File: config.mk
export PLATFORM = asap7
export DESIGN_NAME = button_conditioner
export DESIGN_NICKNAME = d
export VERILOG_FILES = /design/src/rtl/button_conditioner.sv
export SDC_FILE = /design/constraint.sdc
export NUM_CORES = 1
export LEC_CHECK = 0
export ABC_AREA = 1
export BUFFER_PORTS_ARGS = -buffer_cell BUFx2_ASAP7_75t_R
export CAP_MARGIN = 20
export CORE_ASPECT_RATIO = 2
export CORE_UTILIZATION = 50
export CORNER = BC
export DETAILED_ROUTE_END_ITERATION = 16
export GPL_ROUTABILITY_DRIVEN = 1
export PLACE_DENSITY = 0.67
export SLEW_MARGIN = 20
export SYNTH_ARGS = -nofsm -noshare
export SYNTH_HDL_FRONTEND = slang
export SYNTH_SLANG_ARGS = --single-unit
File: constraint.sdc
# times in ps, capacitances in fF
create_clock -name clk -period 295 [get_ports clk]
set_input_delay 59 -clock clk [delete_from_list [all_inputs] [get_ports clk]]
set_output_delay 59 -clock clk [all_outputs]
set_load 0.5 [all_outputs]
File: src/rtl/button_conditioner.sv
// button_conditioner: conditions three raw pushbutton pins.
// Each channel runs the pin through a 2-flop synchronizer and a debounce
// counter. It presents a clean level and a one-cycle press pulse.
// Optional feature macro: HOLD_REPEAT_EN. When it is defined, holding player1
// or player2 produces auto-repeat press pulses.
module button_conditioner #(
  parameter int DEBOUNCE_CYCLES = 1000000,
  parameter int REPEAT_DELAY    = 30000000,
  parameter int REPEAT_PERIOD   = 5000000
) (
  input  logic clk,
  input  logic reset_n,
  input  logic reset_button,
  input  logic player1,
  input  logic player2,
  output logic reset_level,
  output logic reset_press,
  output logic p1_level,
  output logic p1_press,
  output logic p2_level,
  output logic p2_press
);

  localparam int CW = $clog2(DEBOUNCE_CYCLES);
  localparam logic [CW-1:0] CNT_MAX = CW'(DEBOUNCE_CYCLES - 1);

  // Channel 0 = reset_button, 1 = player1, 2 = player2
  logic [2:0] pin_s;
  logic [2:0] level_s;
  logic [2:0] press_s;

  assign pin_s = {player2, player1, reset_button};

  for (genvar ch = 0; ch < 3; ch++) begin : g_ch
    logic          s1_r;
    logic          s2_r;
    logic          level_r;
    logic          press_r;
    logic [CW-1:0] cnt_r;
    logic          accept_s;
    logic          rise_s;
    logic          fall_s;

    // The synced value has disagreed with the level long enough to be accepted
    assign accept_s = (s2_r != level_r) && (cnt_r == CNT_MAX);
    assign rise_s   = accept_s && s2_r;
    assign fall_s   = accept_s && !s2_r;

    // Two-flop synchronizer for the asynchronous pin
    always_ff @(posedge clk) begin
      if (!reset_n) begin
        s1_r <= 1'b0;
        s2_r <= 1'b0;
      end else begin
        s1_r <= pin_s[ch];
        s2_r <= s1_r;
      end
    end

    // Debounce: count cycles of disagreement, accept the new level at the limit
    always_ff @(posedge clk) begin
      if (!reset_n) begin
        cnt_r   <= '0;
        level_r <= 1'b0;
      end else if (s2_r == level_r) begin
        cnt_r <= '0;
      end else if (cnt_r == CNT_MAX) begin
        level_r <= s2_r;
        cnt_r   <= '0;
      end else begin
        cnt_r <= cnt_r + 1'b1;
      end
    end

`ifdef HOLD_REPEAT_EN
    if (ch != 0) begin : g_rep
      localparam int RW = $clog2((REPEAT_DELAY > REPEAT_PERIOD) ? REPEAT_DELAY : REPEAT_PERIOD);
      localparam logic [RW-1:0] DELAY_MAX  = RW'(REPEAT_DELAY - 1);
      localparam logic [RW-1:0] PERIOD_MAX = RW'(REPEAT_PERIOD - 1);

      logic [RW-1:0] rep_cnt_r;
      logic          rep_first_r;
      logic          rep_fire_s;

      // A repeat is due only while the level stays high through this edge
      assign rep_fire_s = level_r && !fall_s &&
                          (rep_first_r ? (rep_cnt_r == DELAY_MAX) : (rep_cnt_r == PERIOD_MAX));

      // Repeat timer: restarts on a press and on every repeat, clears on release
      always_ff @(posedge clk) begin
        if (!reset_n) begin
          rep_cnt_r   <= '0;
          rep_first_r <= 1'b0;
        end else if (rise_s) begin
          rep_cnt_r   <= '0;
          rep_first_r <= 1'b1;
        end else if (level_r && !fall_s) begin
          if (rep_fire_s) begin
            rep_cnt_r   <= '0;
            rep_first_r <= 1'b0;
          end else begin
            rep_cnt_r <= rep_cnt_r + 1'b1;
          end
        end else begin
          rep_cnt_r   <= '0;
          rep_first_r <= 1'b0;
        end
      end

      // Press pulse on the accepted rising level or on a due repeat
      always_ff @(posedge clk) begin
        if (!reset_n) begin
          press_r <= 1'b0;
        end else begin
          press_r <= rise_s || rep_fire_s;
        end
      end
    end else begin : g_norep
      // Press pulse on the accepted rising level only
      always_ff @(posedge clk) begin
        if (!reset_n) begin
          press_r <= 1'b0;
        end else begin
          press_r <= rise_s;
        end
      end
    end
`else
    // Press pulse on the accepted rising level only
    always_ff @(posedge clk) begin
      if (!reset_n) begin
        press_r <= 1'b0;
      end else begin
        press_r <= rise_s;
      end
    end
`endif

    assign level_s[ch] = level_r;
    assign press_s[ch] = press_r;
  end

`ifndef HOLD_REPEAT_EN
  // Repeat timing has no effect in this build
  logic unused_repeat_s;
  assign unused_repeat_s = ^{REPEAT_DELAY[0], REPEAT_PERIOD[0]};
`endif

  assign reset_level = level_s[0];
  assign reset_press = press_s[0];
  assign p1_level    = level_s[1];
  assign p1_press    = press_s[1];
  assign p2_level    = level_s[2];
  assign p2_press    = press_s[2];

endmodule

==> results of run 1 <==
## how the worst max path moves through the flow
stage                            startpoint                           end  slack, ps  depth (start not counted)
2_1_floorplan                       reset_n  g_ch[0].cnt_r[13]$_SDFF_PP0_        108                          8
3_3_place_gp                        reset_n  g_ch[0].cnt_r[19]$_SDFF_PP0_         75                          7
3_5_place_dp                        reset_n  g_ch[0].cnt_r[19]$_SDFF_PP0_         73                          7
4_1_cts         g_ch[1].cnt_r[0]$_SDFF_PP0_  g_ch[1].cnt_r[19]$_SDFF_PP0_         79                          6
5_1_grt         g_ch[2].cnt_r[0]$_SDFF_PP0_  g_ch[2].cnt_r[15]$_SDFF_PP0_         70                          6
6_report       g_ch[1].cnt_r[14]$_SDFF_PP0_  g_ch[1].cnt_r[15]$_SDFF_PP0_         80                          5
## flip-flops by register name, indices dropped and copies added, names as in the netlist
name / cells
reset_level: 1
g_ch.cnt_r: 60
p1_press: 1
g_ch.s2_r: 3
reset_press: 1
p2_press: 1
p1_level: 1
g_ch.s1_r: 3
p2_level: 1
## synthesized netlist by cell type, types with 7 or more instances
cell type	count	area share [%]
NOR3x1	12	3.2
AO21x1	9	1.3
NAND3x1	18	4.7
INVx1	54	3.9
AND2x2	19	2.7
NAND2x1	61	8.7
AOI21x1	21	4.0
DFFHQNx1	72	34
XOR2x2	20	5.3
XNOR2x2	13	3.4
NOR2x1	105	15
AND3x1	10	1.4
AND4x1	7	1.2
OAI21x1	19	3.6
## power by group
group	switching, mW	leakage, nW	internal (mW)	total [mW]
Sequential	0.00145	11.9	0.368	0.370
Combinational	0.00844	23.4	0.00479	0.0133
Clock	0.129	1.35	0.134	0.263
Total	0.139	36.6	0.507	0.646
## layout make-up
| type | instances | area [um^2] |
|---|---|---|
| timing repair buffer | 11 | 0.875 |
| clock inverter | 1 | 0.0729 |
| clock buffer | 15 | 1.69 |
| inverter | 57 | 2.62 |
| fill | 656 | 54.4 |
| sequential | 72 | 21.0 |
| multi-input combinational | 331 | 35.7 |
| tap | 114 | 3.32 |
## metrics by stage
stage          cells  worst slack [ps]  hold slack, ps  utilization [%]  total power, mW
2_1_floorplan    477               108            32.6                -            0.397
5_1_grt          601              69.8            19.9             54.5            0.662
3_3_place_gp     585              75.0            33.5             53.1            0.397
4_1_cts          601              78.8            21.5             54.5            0.651
3_5_place_dp     585              73.3            33.4             53.1            0.397
6_report         601              80.5            23.0             54.5            0.646
## kinds of logic after synthesis
logic type,after synthesis
compound gates,51
xor+xnor,33
buf+inv,74
flops,72
simple gates,247
## critical path: cells and delay by family (launching register included)
kind / cells / cell delay, ps
compound gates: 1 / 72
simple gates: 3 / 60
buf+inv: 1 / 23
flops: 1 / 49
## routing by layer
layer	part of all wire (%)	track usage (%)
M4	3.1	1.47
M7	0	0
M2	37	12.2
M6	0	0
M5	2.0	2.33
M3	58	16.1
==> metrics.md, run 1 <==
| Metric | Value |
|---|---|
| Largest family of logic cells by synthesized area | simple AND/OR/NAND/NOR gates |
| Placement Rows | 57 |
| Crit path largest cell delay | 72 ps |
| Clock Skew | 2.92 ps |
| Post-DP Area | 63.5 um^2 |
| Antenna diode count | 0 |
| Tot GR Track Use | 6.70% |
| Buffer count from post-CTS setup fixing | 0 |
| CP required | 336 ps |
| Async set-reset flop share out of synthesis | 0% |
| Routed Antenna Nets | 0 |
| Die Width | 9.82 um |
| CTS clk-pin slew, worst paths | 18 ps |
| Slew @ Worst Pin | 164 ps |
| Deepest clock path buffer count | 2 |
| CTS HTree Levels | 3 |
| M2 wire length | 320 um |
| Hold EP | g_ch[2].s1_r$_SDFF_PN0_ |
| Die ar. | 173 um^2 |
| Ys Warns | 1 |
| Final period demand of the worst path | 215 ps |
| CP startpoint kind | flip-flop |
| Most frequent cells in the layout | NOR2x1, DFFHQNx1, NAND2x1, INVx1, AOI21x1 |
| Post-CTS sizing | 0 |
| RSZ-0062 raised after global routing | false |
| Worst hold path depth | 2 |
| Vias | 3342 |
| R2R setup slack | 80 ps |
| Num Clock Sinks | 72 |
| Starting DRT DRC Count | 31 |
| Xor/xnor cell area share of the yosys netlist | 8.66% |
| Fmax | 4.66 GHz |
| Arrival @ worst endpoint | 256 ps |
| Reg2Reg Depth | 5 |
| Worst vdd ir | 2.73 mV |
| CORE AREA | 120 um^2 |
| Netlist cell types | 28 |
| Post-Synthesis Cells | 477 |
| Max Cap Viol | 0 |
| CTS hold repair buffers | 0 |
| Synth-to-Final Area Change | 6.85% |
| #FFs+latches synth | 72 |
| Final setup violating endpoints | 0 |
| HPWL after detailed placement | 681 um |
| Post-route cell area | 65.3 um^2 |
| LEAKAGE | 36.6 nW |
| Simple-gate share of the synthesized area | 40.5% |
| Port buffer count | 10 |
| Vias per Instance | 5.56 |
| Effective utilization at floorplan | 51.0% |
| Max FO, Critical Path | 20 |
| Syn Area/Cell | 0.128 um^2 |
| Global-route wire length before repair | 1510 um |
| WL M4 | 27 um |
| DR DRC count | 0 |
| Crit path kind | flip-flop to flip-flop |
| Reg-to-reg endpoint | g_ch[1].cnt_r[15]$_SDFF_PP0_ |
| Min-Delay Path Class | primary input to flip-flop |
| Num CTS Buffers | 9 |
| Skew-Pair Late Insertion Delay | 47 ps |
| Layout cell share with drive strength beyond 1 | 19.7% |
| Grt total ovfl | 0 |
| CTS tree | done |
| Hold Startpoint | player2 |
| Routed len/inst | 1.44 um |
| Final count of pins violating max slew | 0 |
| Mapped Area | 61.1 um^2 |
| Pin count of the biggest net entering global routing | 21 |
| M3 WL post-DR | 499 um |
| Final period util | 72.7% |
| Slowest cell on the critical path | OAI21x1 |
| CP Cell Sequence | INVx1, AND4x1, NAND2x1, OAI21x1, NOR2x1 |
| Worst relative slew slack | 48.7% |
| Routability cong. | 0.552 |
| Status | completed |
| Hold Fails Final Rpt | 0 |
| Final Routed Wirelength | 864 um |
| Die height | 17.6 um |
| CP endpoint kind | flip-flop |
| Vias in the first global route | 3492 |
| Syn Nets | 482 |
| Root Buffer | BUFx4 |
| Commonest non-fill, non-tap cell in the layout | NOR2x1 |
| Primary FF master, synth | DFFHQNx1 |
| Reg2reg start | g_ch[1].cnt_r[14]$_SDFF_PP0_ |
| Drt pass-1 iters | 2 |
| Pwr dens | 9900 nW/um^2 |
| Post-synthesis compound-gate area fraction | 9.28% |
| Setup TNS | 0 ps |
| Sequential-to-total area share from yosys stat | 34.4% |
| Boundary Pins | 11 |
| Nets@finish | 487 |
| Area share of fa/ha/maj cells after synthesis | 0% |
Note: power is estimated with default switching activity, not from simulation.
==> inputs of run 2 (changes only) <==
--- a/config.mk
+++ b/config.mk
@@ -13,7 +13,7 @@
 export CORNER = BC
 export DETAILED_ROUTE_END_ITERATION = 16
 export GPL_ROUTABILITY_DRIVEN = 1
-export PLACE_DENSITY = 0.67
+export PLACE_DENSITY = 0.7
 export SLEW_MARGIN = 20
 export SYNTH_ARGS = -nofsm -noshare
 export SYNTH_HDL_FRONTEND = slang
==> constraint.sdc (replaced) <==
# times in ps, capacitances in fF
create_clock -name clk -period 190 [get_ports clk]
set_input_delay 38 -clock clk [delete_from_list [all_inputs] [get_ports clk]]
set_output_delay 38 -clock clk [all_outputs]
set_load 0.5 [all_outputs]
==> run 2 against run 1 <==
Compared with the run above:
- core utilization is 2.1 points higher
- count of clock-buffer cells in the layout stayed put
- routed wire length is 0.46% higher
- final area is 3.8% higher
- worst setup slack worse by 65 ps
- hold slack worse by 13 ps
- non-clock buffer count is 18 higher
- critical endpoint is now g_ch[0].cnt_r[9]$_SDFF_PP0_
==> metrics.md, run 2 (synthesis gave the netlist of run 1 again) <==
| Metric | Value |
|---|---|
| Sequential share of power | 48.6% (-8.6 points) |
| Crit path kind | flip-flop to flip-flop |
| Slew @ Worst Pin | 51.6 ps (-113 ps) |
| Num CTS Buffers | 9 (unchanged) |
| Final Routed Wirelength | 868 um (+0.46%) |
| Max reg flops | 60 (unchanged) |
| Effective utilization at floorplan | 51.0% (unchanged) |
| Worst vdd ir | 6.55 mV (+140%) |
| Die height | 17.6 um (unchanged) |
| Worst setup startpoint | g_ch[0].cnt_r[0]$_SDFF_PP0_ |
| GR peak layer | M3 |
| Layout cell share with drive strength beyond 1 | 22.6% (+2.9 points) |
| Final period util | 92.1% (+19 points) |
| Placement Rows | 57 (unchanged) |
| HPWL after detailed placement | 703 um (+3.2%) |
| Core Util, Final | 56.6% (+2.1 points) |
| Min-Delay Path Class | primary input to flip-flop |
| Crit path largest cell delay | 46 ps (-25 ps) |
| LEAKAGE | 39.9 nW (+9.0%) |
| Max FO, Critical Path | 7 (-65%) |
| Most frequent cells in the layout | NOR2x1, DFFHQNx1, NAND2x1, INVx1, AOI21x1 |
| Reg2Reg Depth | 6 (+1) |
| Reg2reg start | g_ch[0].cnt_r[0]$_SDFF_PP0_ |
| Reg area | 21.0 um^2 (unchanged) |
| M2 GRT Util | 11.7% (-0.52 points) |
| Global-route wire length before repair | 1510 um (+0.40%) |
| Antenna diode count | 0 (unchanged) |
| Vias in the first global route | 3504 (+0.34%) |
| Arrival @ worst endpoint | 215 ps (-41 ps) |
| R2R setup slack | 15 ps (-65 ps) |
| Tot GR Track Use | 6.71% (+0.011 points) |
| M3 Use GR | 16.5% (+0.39 points) |
| Pin count of the biggest net entering global routing | 13 (-38%) |
| Most used cell, CP | NOR2x1 |
| M4 GRT Util | 1.72% (+0.26 points) |
| CP Cell Sequence | NOR2x1, NAND2x2, NOR2x2, NAND2x1, XNOR2x2, NOR2x1 |
| CP endpoint kind | flip-flop |
| Drt pass-1 iters | 2 (unchanged) |
| DR DRC count | 0 (unchanged) |
| Pwr dens | 17400 nW/um^2 (+76%) |
| Final Instance Count excl. Fillers | 619 (+3.0%) |
| Vias per Instance | 5.55 (-0.24%) |
| Worst hold path depth | 3 (+1) |
| Hold Fails Final Rpt | 0 (unchanged) |
| Die Width | 9.82 um (unchanged) |
| Clock share of power | 49.3% (+8.5 points) |
| Hold EP | g_ch[2].s2_r$_SDFF_PN0_ |
| Boundary Pins | 11 (unchanged) |
| Root Buffer | BUFx4 |
| Reg-to-reg endpoint | g_ch[0].cnt_r[9]$_SDFF_PP0_ |
| Deepest clock path buffer count | 2 (unchanged) |
| Final hold slack | 9.48 ps (-13.5 ps) |
| Commonest non-fill, non-tap cell in the layout | NOR2x1 |
| CTS HTree Levels | 3 (unchanged) |
| CORE AREA | 120 um^2 (unchanged) |
| CP startpoint kind | flip-flop |
| Final setup violating endpoints | 0 (unchanged) |
| Num Clock Sinks | 72 (unchanged) |
| Die ar. | 173 um^2 (unchanged) |
| CP required | 230 ps (-106 ps) |
| Internal power | 949 uW (+87%) |
| Cell count after placement | 600 (+2.6%) |
| Biggest register | g_ch.cnt_r |
| Top delay family on crit path | simple AND/OR/NAND/NOR gates |
| Post-route cell area | 67.7 um^2 (+3.8%) |
| Synth-to-Final Area Change | 10.9% |
| Worst relative slew slack | 83.9% (+35 points) |
| Status | completed |
| Skew-Pair Late Insertion Delay | 47 ps (about the same) |
| Setup TNS | 0 ps (unchanged) |
| Comb pwr share | 2.1% (about the same) |
| Port buffer count | 10 (unchanged) |
| Multi-input combinational cell area | 35.7 um^2 (unchanged) |
| Starting DRT DRC Count | 66 (+110%) |
| Setup WS post-layout | 15.0 ps (-65.5 ps) |
| Net switching power | 229 uW (+65%) |
| Fmax | 5.71 GHz (+23%) |
| Routed len/inst | 1.40 um (-2.5%) |
| Total Power Consumption | 1.18 mW (+82%) |
| Final count of pins violating max slew | 0 (unchanged) |
| Routed Antenna Nets | 0 (unchanged) |
| RSZ-0062 raised after global routing | false |
| Nets@finish | 505 (+3.7%) |
| CTS tree | done |
| Fill count | 641 (-2.3%) |
| Max Cap Viol | 0 (unchanged) |
| Clock Skew | 3.12 ps (+0.198 ps) |
| Placement Setup Slack | 11.5 ps (-61.8 ps) |
| Buf/Inv on CP | 0 (-1) |
| Largest regs | g_ch.cnt_r (60), g_ch.s1_r (3), g_ch.s2_r (3) |
| Net Sw Frac | 19.5% (-2.1 points) |
| Hold Startpoint | reset_n |
| Vias | 3434 (+2.8%) |
| Final period demand of the worst path | 175 ps (-39.5 ps) |
| Post-DP Area | 64.9 um^2 (+2.2%) |
| Slowest cell on the critical path | DFFHQNx1 |
| Routability cong. | 0.523 (-5.3%) |
| CTS clk-pin slew, worst paths | 18 ps (about the same) |
| Buffer count from post-CTS setup fixing | 0 (unchanged) |
| Grt total ovfl | 0 (unchanged) |
[run 2: repair_timing]
item                                   CTS  global route
resized for setup                        0             0
hold buffers                             3             0
endpoints found under the hold margin    3             0
[run 2: metal layers]
layer	up-vias	wire [um]	part of all wire, %
M7	-	0	0
M6	0	0	0
M5	0	18	2.1
M4	15	29	3.3
M3	67	521	60
M2	1834	299	34
M1	1518	-	-
[run 2: worst max path at each step]
stage	slack, ps	end	cells past startpoint
4_1_cts	15	g_ch[1].cnt_r[16]$_SDFF_PP0_	8
3_3_place_gp	14	g_ch[0].cnt_r[9]$_SDFF_PP0_	6
6_report	15	g_ch[0].cnt_r[9]$_SDFF_PP0_	6
5_1_grt	6	g_ch[1].cnt_r[16]$_SDFF_PP0_	8
2_1_floorplan	15	g_ch[2].cnt_r[13]$_SDFF_PP0_	8
3_5_place_dp	11	g_ch[0].cnt_r[9]$_SDFF_PP0_	6
[run 2: tightest hold or removal path, stage by stage]
cell	delay, ps
BUFx2	14
INVx5	9
NOR2x1	7
[run 2: power by group through the flow]
| stage | sequential (mW) | clock (mW) | combinational (mW) |
|---|---|---|---|
| global placement | 0.595 | 0 | 0.0231 |
| detailed placement | 0.595 | 0 | 0.0232 |
| CTS | 0.573 | 0.588 | 0.0246 |
| global route | 0.573 | 0.604 | 0.0256 |
| finish | 0.573 | 0.581 | 0.0243 |
| floorplan | 0.595 | 0 | 0.0210 |
[run 2: layout make-up]
cell class	count	area share (%)
clock buffers	15	3.79
clock inverters	1	0.108
inverters	57	3.87
multi-input cells	331	52.7
flip-flops and latches	72	31.0
well taps	114	4.91
repair buffers	29	3.64
==> inputs of run 3 (changes only) <==
--- a/config.mk
+++ b/config.mk
@@ -8,9 +8,10 @@
 export ABC_AREA = 1
 export BUFFER_PORTS_ARGS = -buffer_cell BUFx2_ASAP7_75t_R
 export CAP_MARGIN = 20
-export CORE_ASPECT_RATIO = 2
+export CORE_ASPECT_RATIO = 1.5
 export CORE_UTILIZATION = 50
 export CORNER = BC
+export CTS_CLUSTER_DIAMETER = 20
 export DETAILED_ROUTE_END_ITERATION = 16
 export GPL_ROUTABILITY_DRIVEN = 1
 export PLACE_DENSITY = 0.7
==> run 3 against run 2 <==
Compared with the run above:
- sequential share of layout area rose by 0.56 points
- core utilization decreased by 0.49 points
- count of clock-buffer cells in the layout stayed put
- non-clock buffer count did not move
- largest power group is now sequential cells
==> metrics.md, run 3 (synthesis gave the netlist of run 1 again) <==
| Metric | Value |
|---|---|
| Status | completed |
| Max FO, Critical Path | 7 (unchanged) |
| Fmax | 5.68 GHz (-0.65%) |
| CORE AREA | 119 um^2 (-0.90%) |
| Routability cong. | 0.529 (+1.2%) |
| CTS HTree Levels | 3 (unchanged) |
| Layout cell share with drive strength beyond 1 | 22.6% (unchanged) |
| Post-CTS sizing | 0 (unchanged) |
| Die height | 15.5 um (-12%) |
| Placement Setup Slack | 11.4 ps (-0.0359 ps) |
| Max Cap Viol | 0 (unchanged) |
| Grt total ovfl | 0 (unchanged) |
| Synth-to-Final Area Change | 8.93% |
| Drt pass-1 iters | 4 (+2) |
| Vias | 3440 (+0.17%) |
| CP endpoint kind | flip-flop |
| HPWL after detailed placement | 664 um (-5.6%) |
| Routed Antenna Nets | 0 (unchanged) |
| Tot GR Track Use | 6.47% (-0.24 points) |
| Deepest clock path buffer count | 2 (unchanged) |
| Die ar. | 171 um^2 (-1.0%) |
| Slowest cell on the critical path | DFFHQNx1 |
| Total Power Consumption | 1.04 mW (-12%) |
| Effective utilization at floorplan | 51.5% (+0.46 points) |
| Arrival @ worst endpoint | 214 ps (about the same) |
| Buffer count from post-CTS setup fixing | 0 (unchanged) |
| Num CTS Buffers | 9 (unchanged) |
| Pin count of the biggest net entering global routing | 13 (unchanged) |
| Num Clock Sinks | 72 (unchanged) |
| DR DRC count | 0 (unchanged) |
| RSZ-0062 raised after global routing | false |
| Biggest register | g_ch.cnt_r |
| Core Util, Final | 56.1% (-0.49 points) |
| Most used cell, CP | NOR2x1 |
| Min-Delay Path Class | primary input to flip-flop |
| Crit path kind | flip-flop to flip-flop |
| Crit path largest cell delay | 46 ps (about the same) |
| Final hold slack | 10.9 ps (+1.45 ps) |
| Placement Rows | 49 (-14%) |
| Vias per Instance | 5.70 (+2.8%) |
| LEAKAGE | 39.2 nW (-1.9%) |
| Final period util | 92.7% (+0.60 points) |
| CP required | 228 ps (-2 ps) |
| Nets@finish | 505 (unchanged) |
| Routed len/inst | 1.38 um (-1.4%) |
| Fill count | 641 (unchanged) |
| CP Cell Sequence | NOR2x1, NAND2x2, NOR2x2, NAND2x1, XNOR2x2, NOR2x1 |
| Final period demand of the worst path | 176 ps (+1.15 ps) |
| Final setup violating endpoints | 0 (unchanged) |
| Final count of pins violating max slew | 0 (unchanged) |
| Pwr dens | 15600 nW/um^2 (-10%) |
| Setup TNS | 0 ps (unchanged) |
| Vias in the first global route | 3486 (-0.51%) |
| Largest regs | g_ch.cnt_r (60), g_ch.s1_r (3), g_ch.s2_r (3) |
| CTS tree | done |
| Final Routed Wirelength | 834 um (-3.9%) |
| Clock Skew | 2.76 ps (-0.354 ps) |
| Slew @ Worst Pin | 51.3 ps (-0.284 ps) |
| Worst relative slew slack | 84.0% (+0.089 points) |
| Antenna diode count | 0 (unchanged) |
| Skew-Pair Late Insertion Delay | 47 ps (about the same) |
| Global-route wire length before repair | 1470 um (-2.9%) |
| CTS clk-pin slew, worst paths | 17 ps (about the same) |
| Hold Fails Final Rpt | 0 (unchanged) |
| Commonest non-fill, non-tap cell in the layout | NOR2x1 |
| Setup WS post-layout | 13.9 ps (-1.15 ps) |
| Worst vdd ir | 4.40 mV (-33%) |
| CP startpoint kind | flip-flop |
| Starting DRT DRC Count | 40 (-39%) |
| Boundary Pins | 11 (unchanged) |
| Port buffer count | 10 (unchanged) |
| Root Buffer | BUFx4 |
| Die Width | 11.0 um (+12%) |
| Max reg flops | 60 (unchanged) |
| Most frequent cells in the layout | NOR2x1, DFFHQNx1, NAND2x1, INVx1, AOI21x1 |
run 3: per-layer routing:
| layer | global-route usage (%) | wire [um] | up-vias | share of wire, % |
|---|---|---|---|---|
| M5 | 2.36 | 19 | 0 | 2.3 |
| M7 | 0 | 0 | - | 0 |
| M1 | - | - | 1518 | - |
| M2 | 12.6 | 317 | 1843 | 38 |
| M4 | 1.87 | 33 | 17 | 4.0 |
| M3 | 14.4 | 463 | 62 | 56 |
| M6 | 0 | 0 | 0 | 0 |
run 3: report_power, final:
part	internal, mW	total, mW	leakage [nW]	switching (mW)
Sequential	0.572	0.574	11.9	0.00226
Combinational	0.0104	0.0245	25.8	0.0140
Clock	0.241	0.440	1.55	0.199
Total	0.823	1.04	39.2	0.215
run 3: repair_timing:
| item | CTS | global route |
|---|---|---|
| setup endpoints to repair | 0 | 0 |
| endpoints found under the hold margin | 0 | 3 |
| hold buffers | 0 | 3 |
run 3: per-stage QoR:
step,cell area (um^2),instances
5_1_grt,66.5,603
2_1_floorplan,61.1,477
6_report,66.5,603
4_1_cts,66.3,600
3_3_place_gp,64.4,584
3_5_place_dp,64.4,584
run 3: cell type report:
class / count / area [um^2] / area share [%]
multi-input cells: 331 / 35.7 / 53.6
flip-flops and latches: 72 / 21.0 / 31.6
well taps: 98 / 2.86 / 4.29
inverters: 57 / 2.62 / 3.94
repair buffers: 29 / 2.46 / 3.70
clock buffers: 15 / 1.84 / 2.76
clock inverters: 1 / 0.0729 / 0.110
run 3: final timing paths:
kind	start	endpoint	slack, ps	cells after the start
hold / removal	reset_n	g_ch[1].s2_r$_SDFF_PN0_	11	3
setup / recovery	g_ch[0].cnt_r[0]$_SDFF_PP0_	g_ch[0].cnt_r[9]$_SDFF_PP0_	14	6
hold reg to reg	g_ch[0].s1_r$_SDFF_PN0_	g_ch[0].s2_r$_SDFF_PN0_	33	1
setup reg to reg	g_ch[0].cnt_r[0]$_SDFF_PP0_	g_ch[0].cnt_r[9]$_SDFF_PP0_	14	6
run 3: critical path: cells and delay by family, from the launching register on:
family,cells,cell delay [ps]
and+or+nand+nor,5,92
DFF,1,46
xor gates and xnor gates,1,28
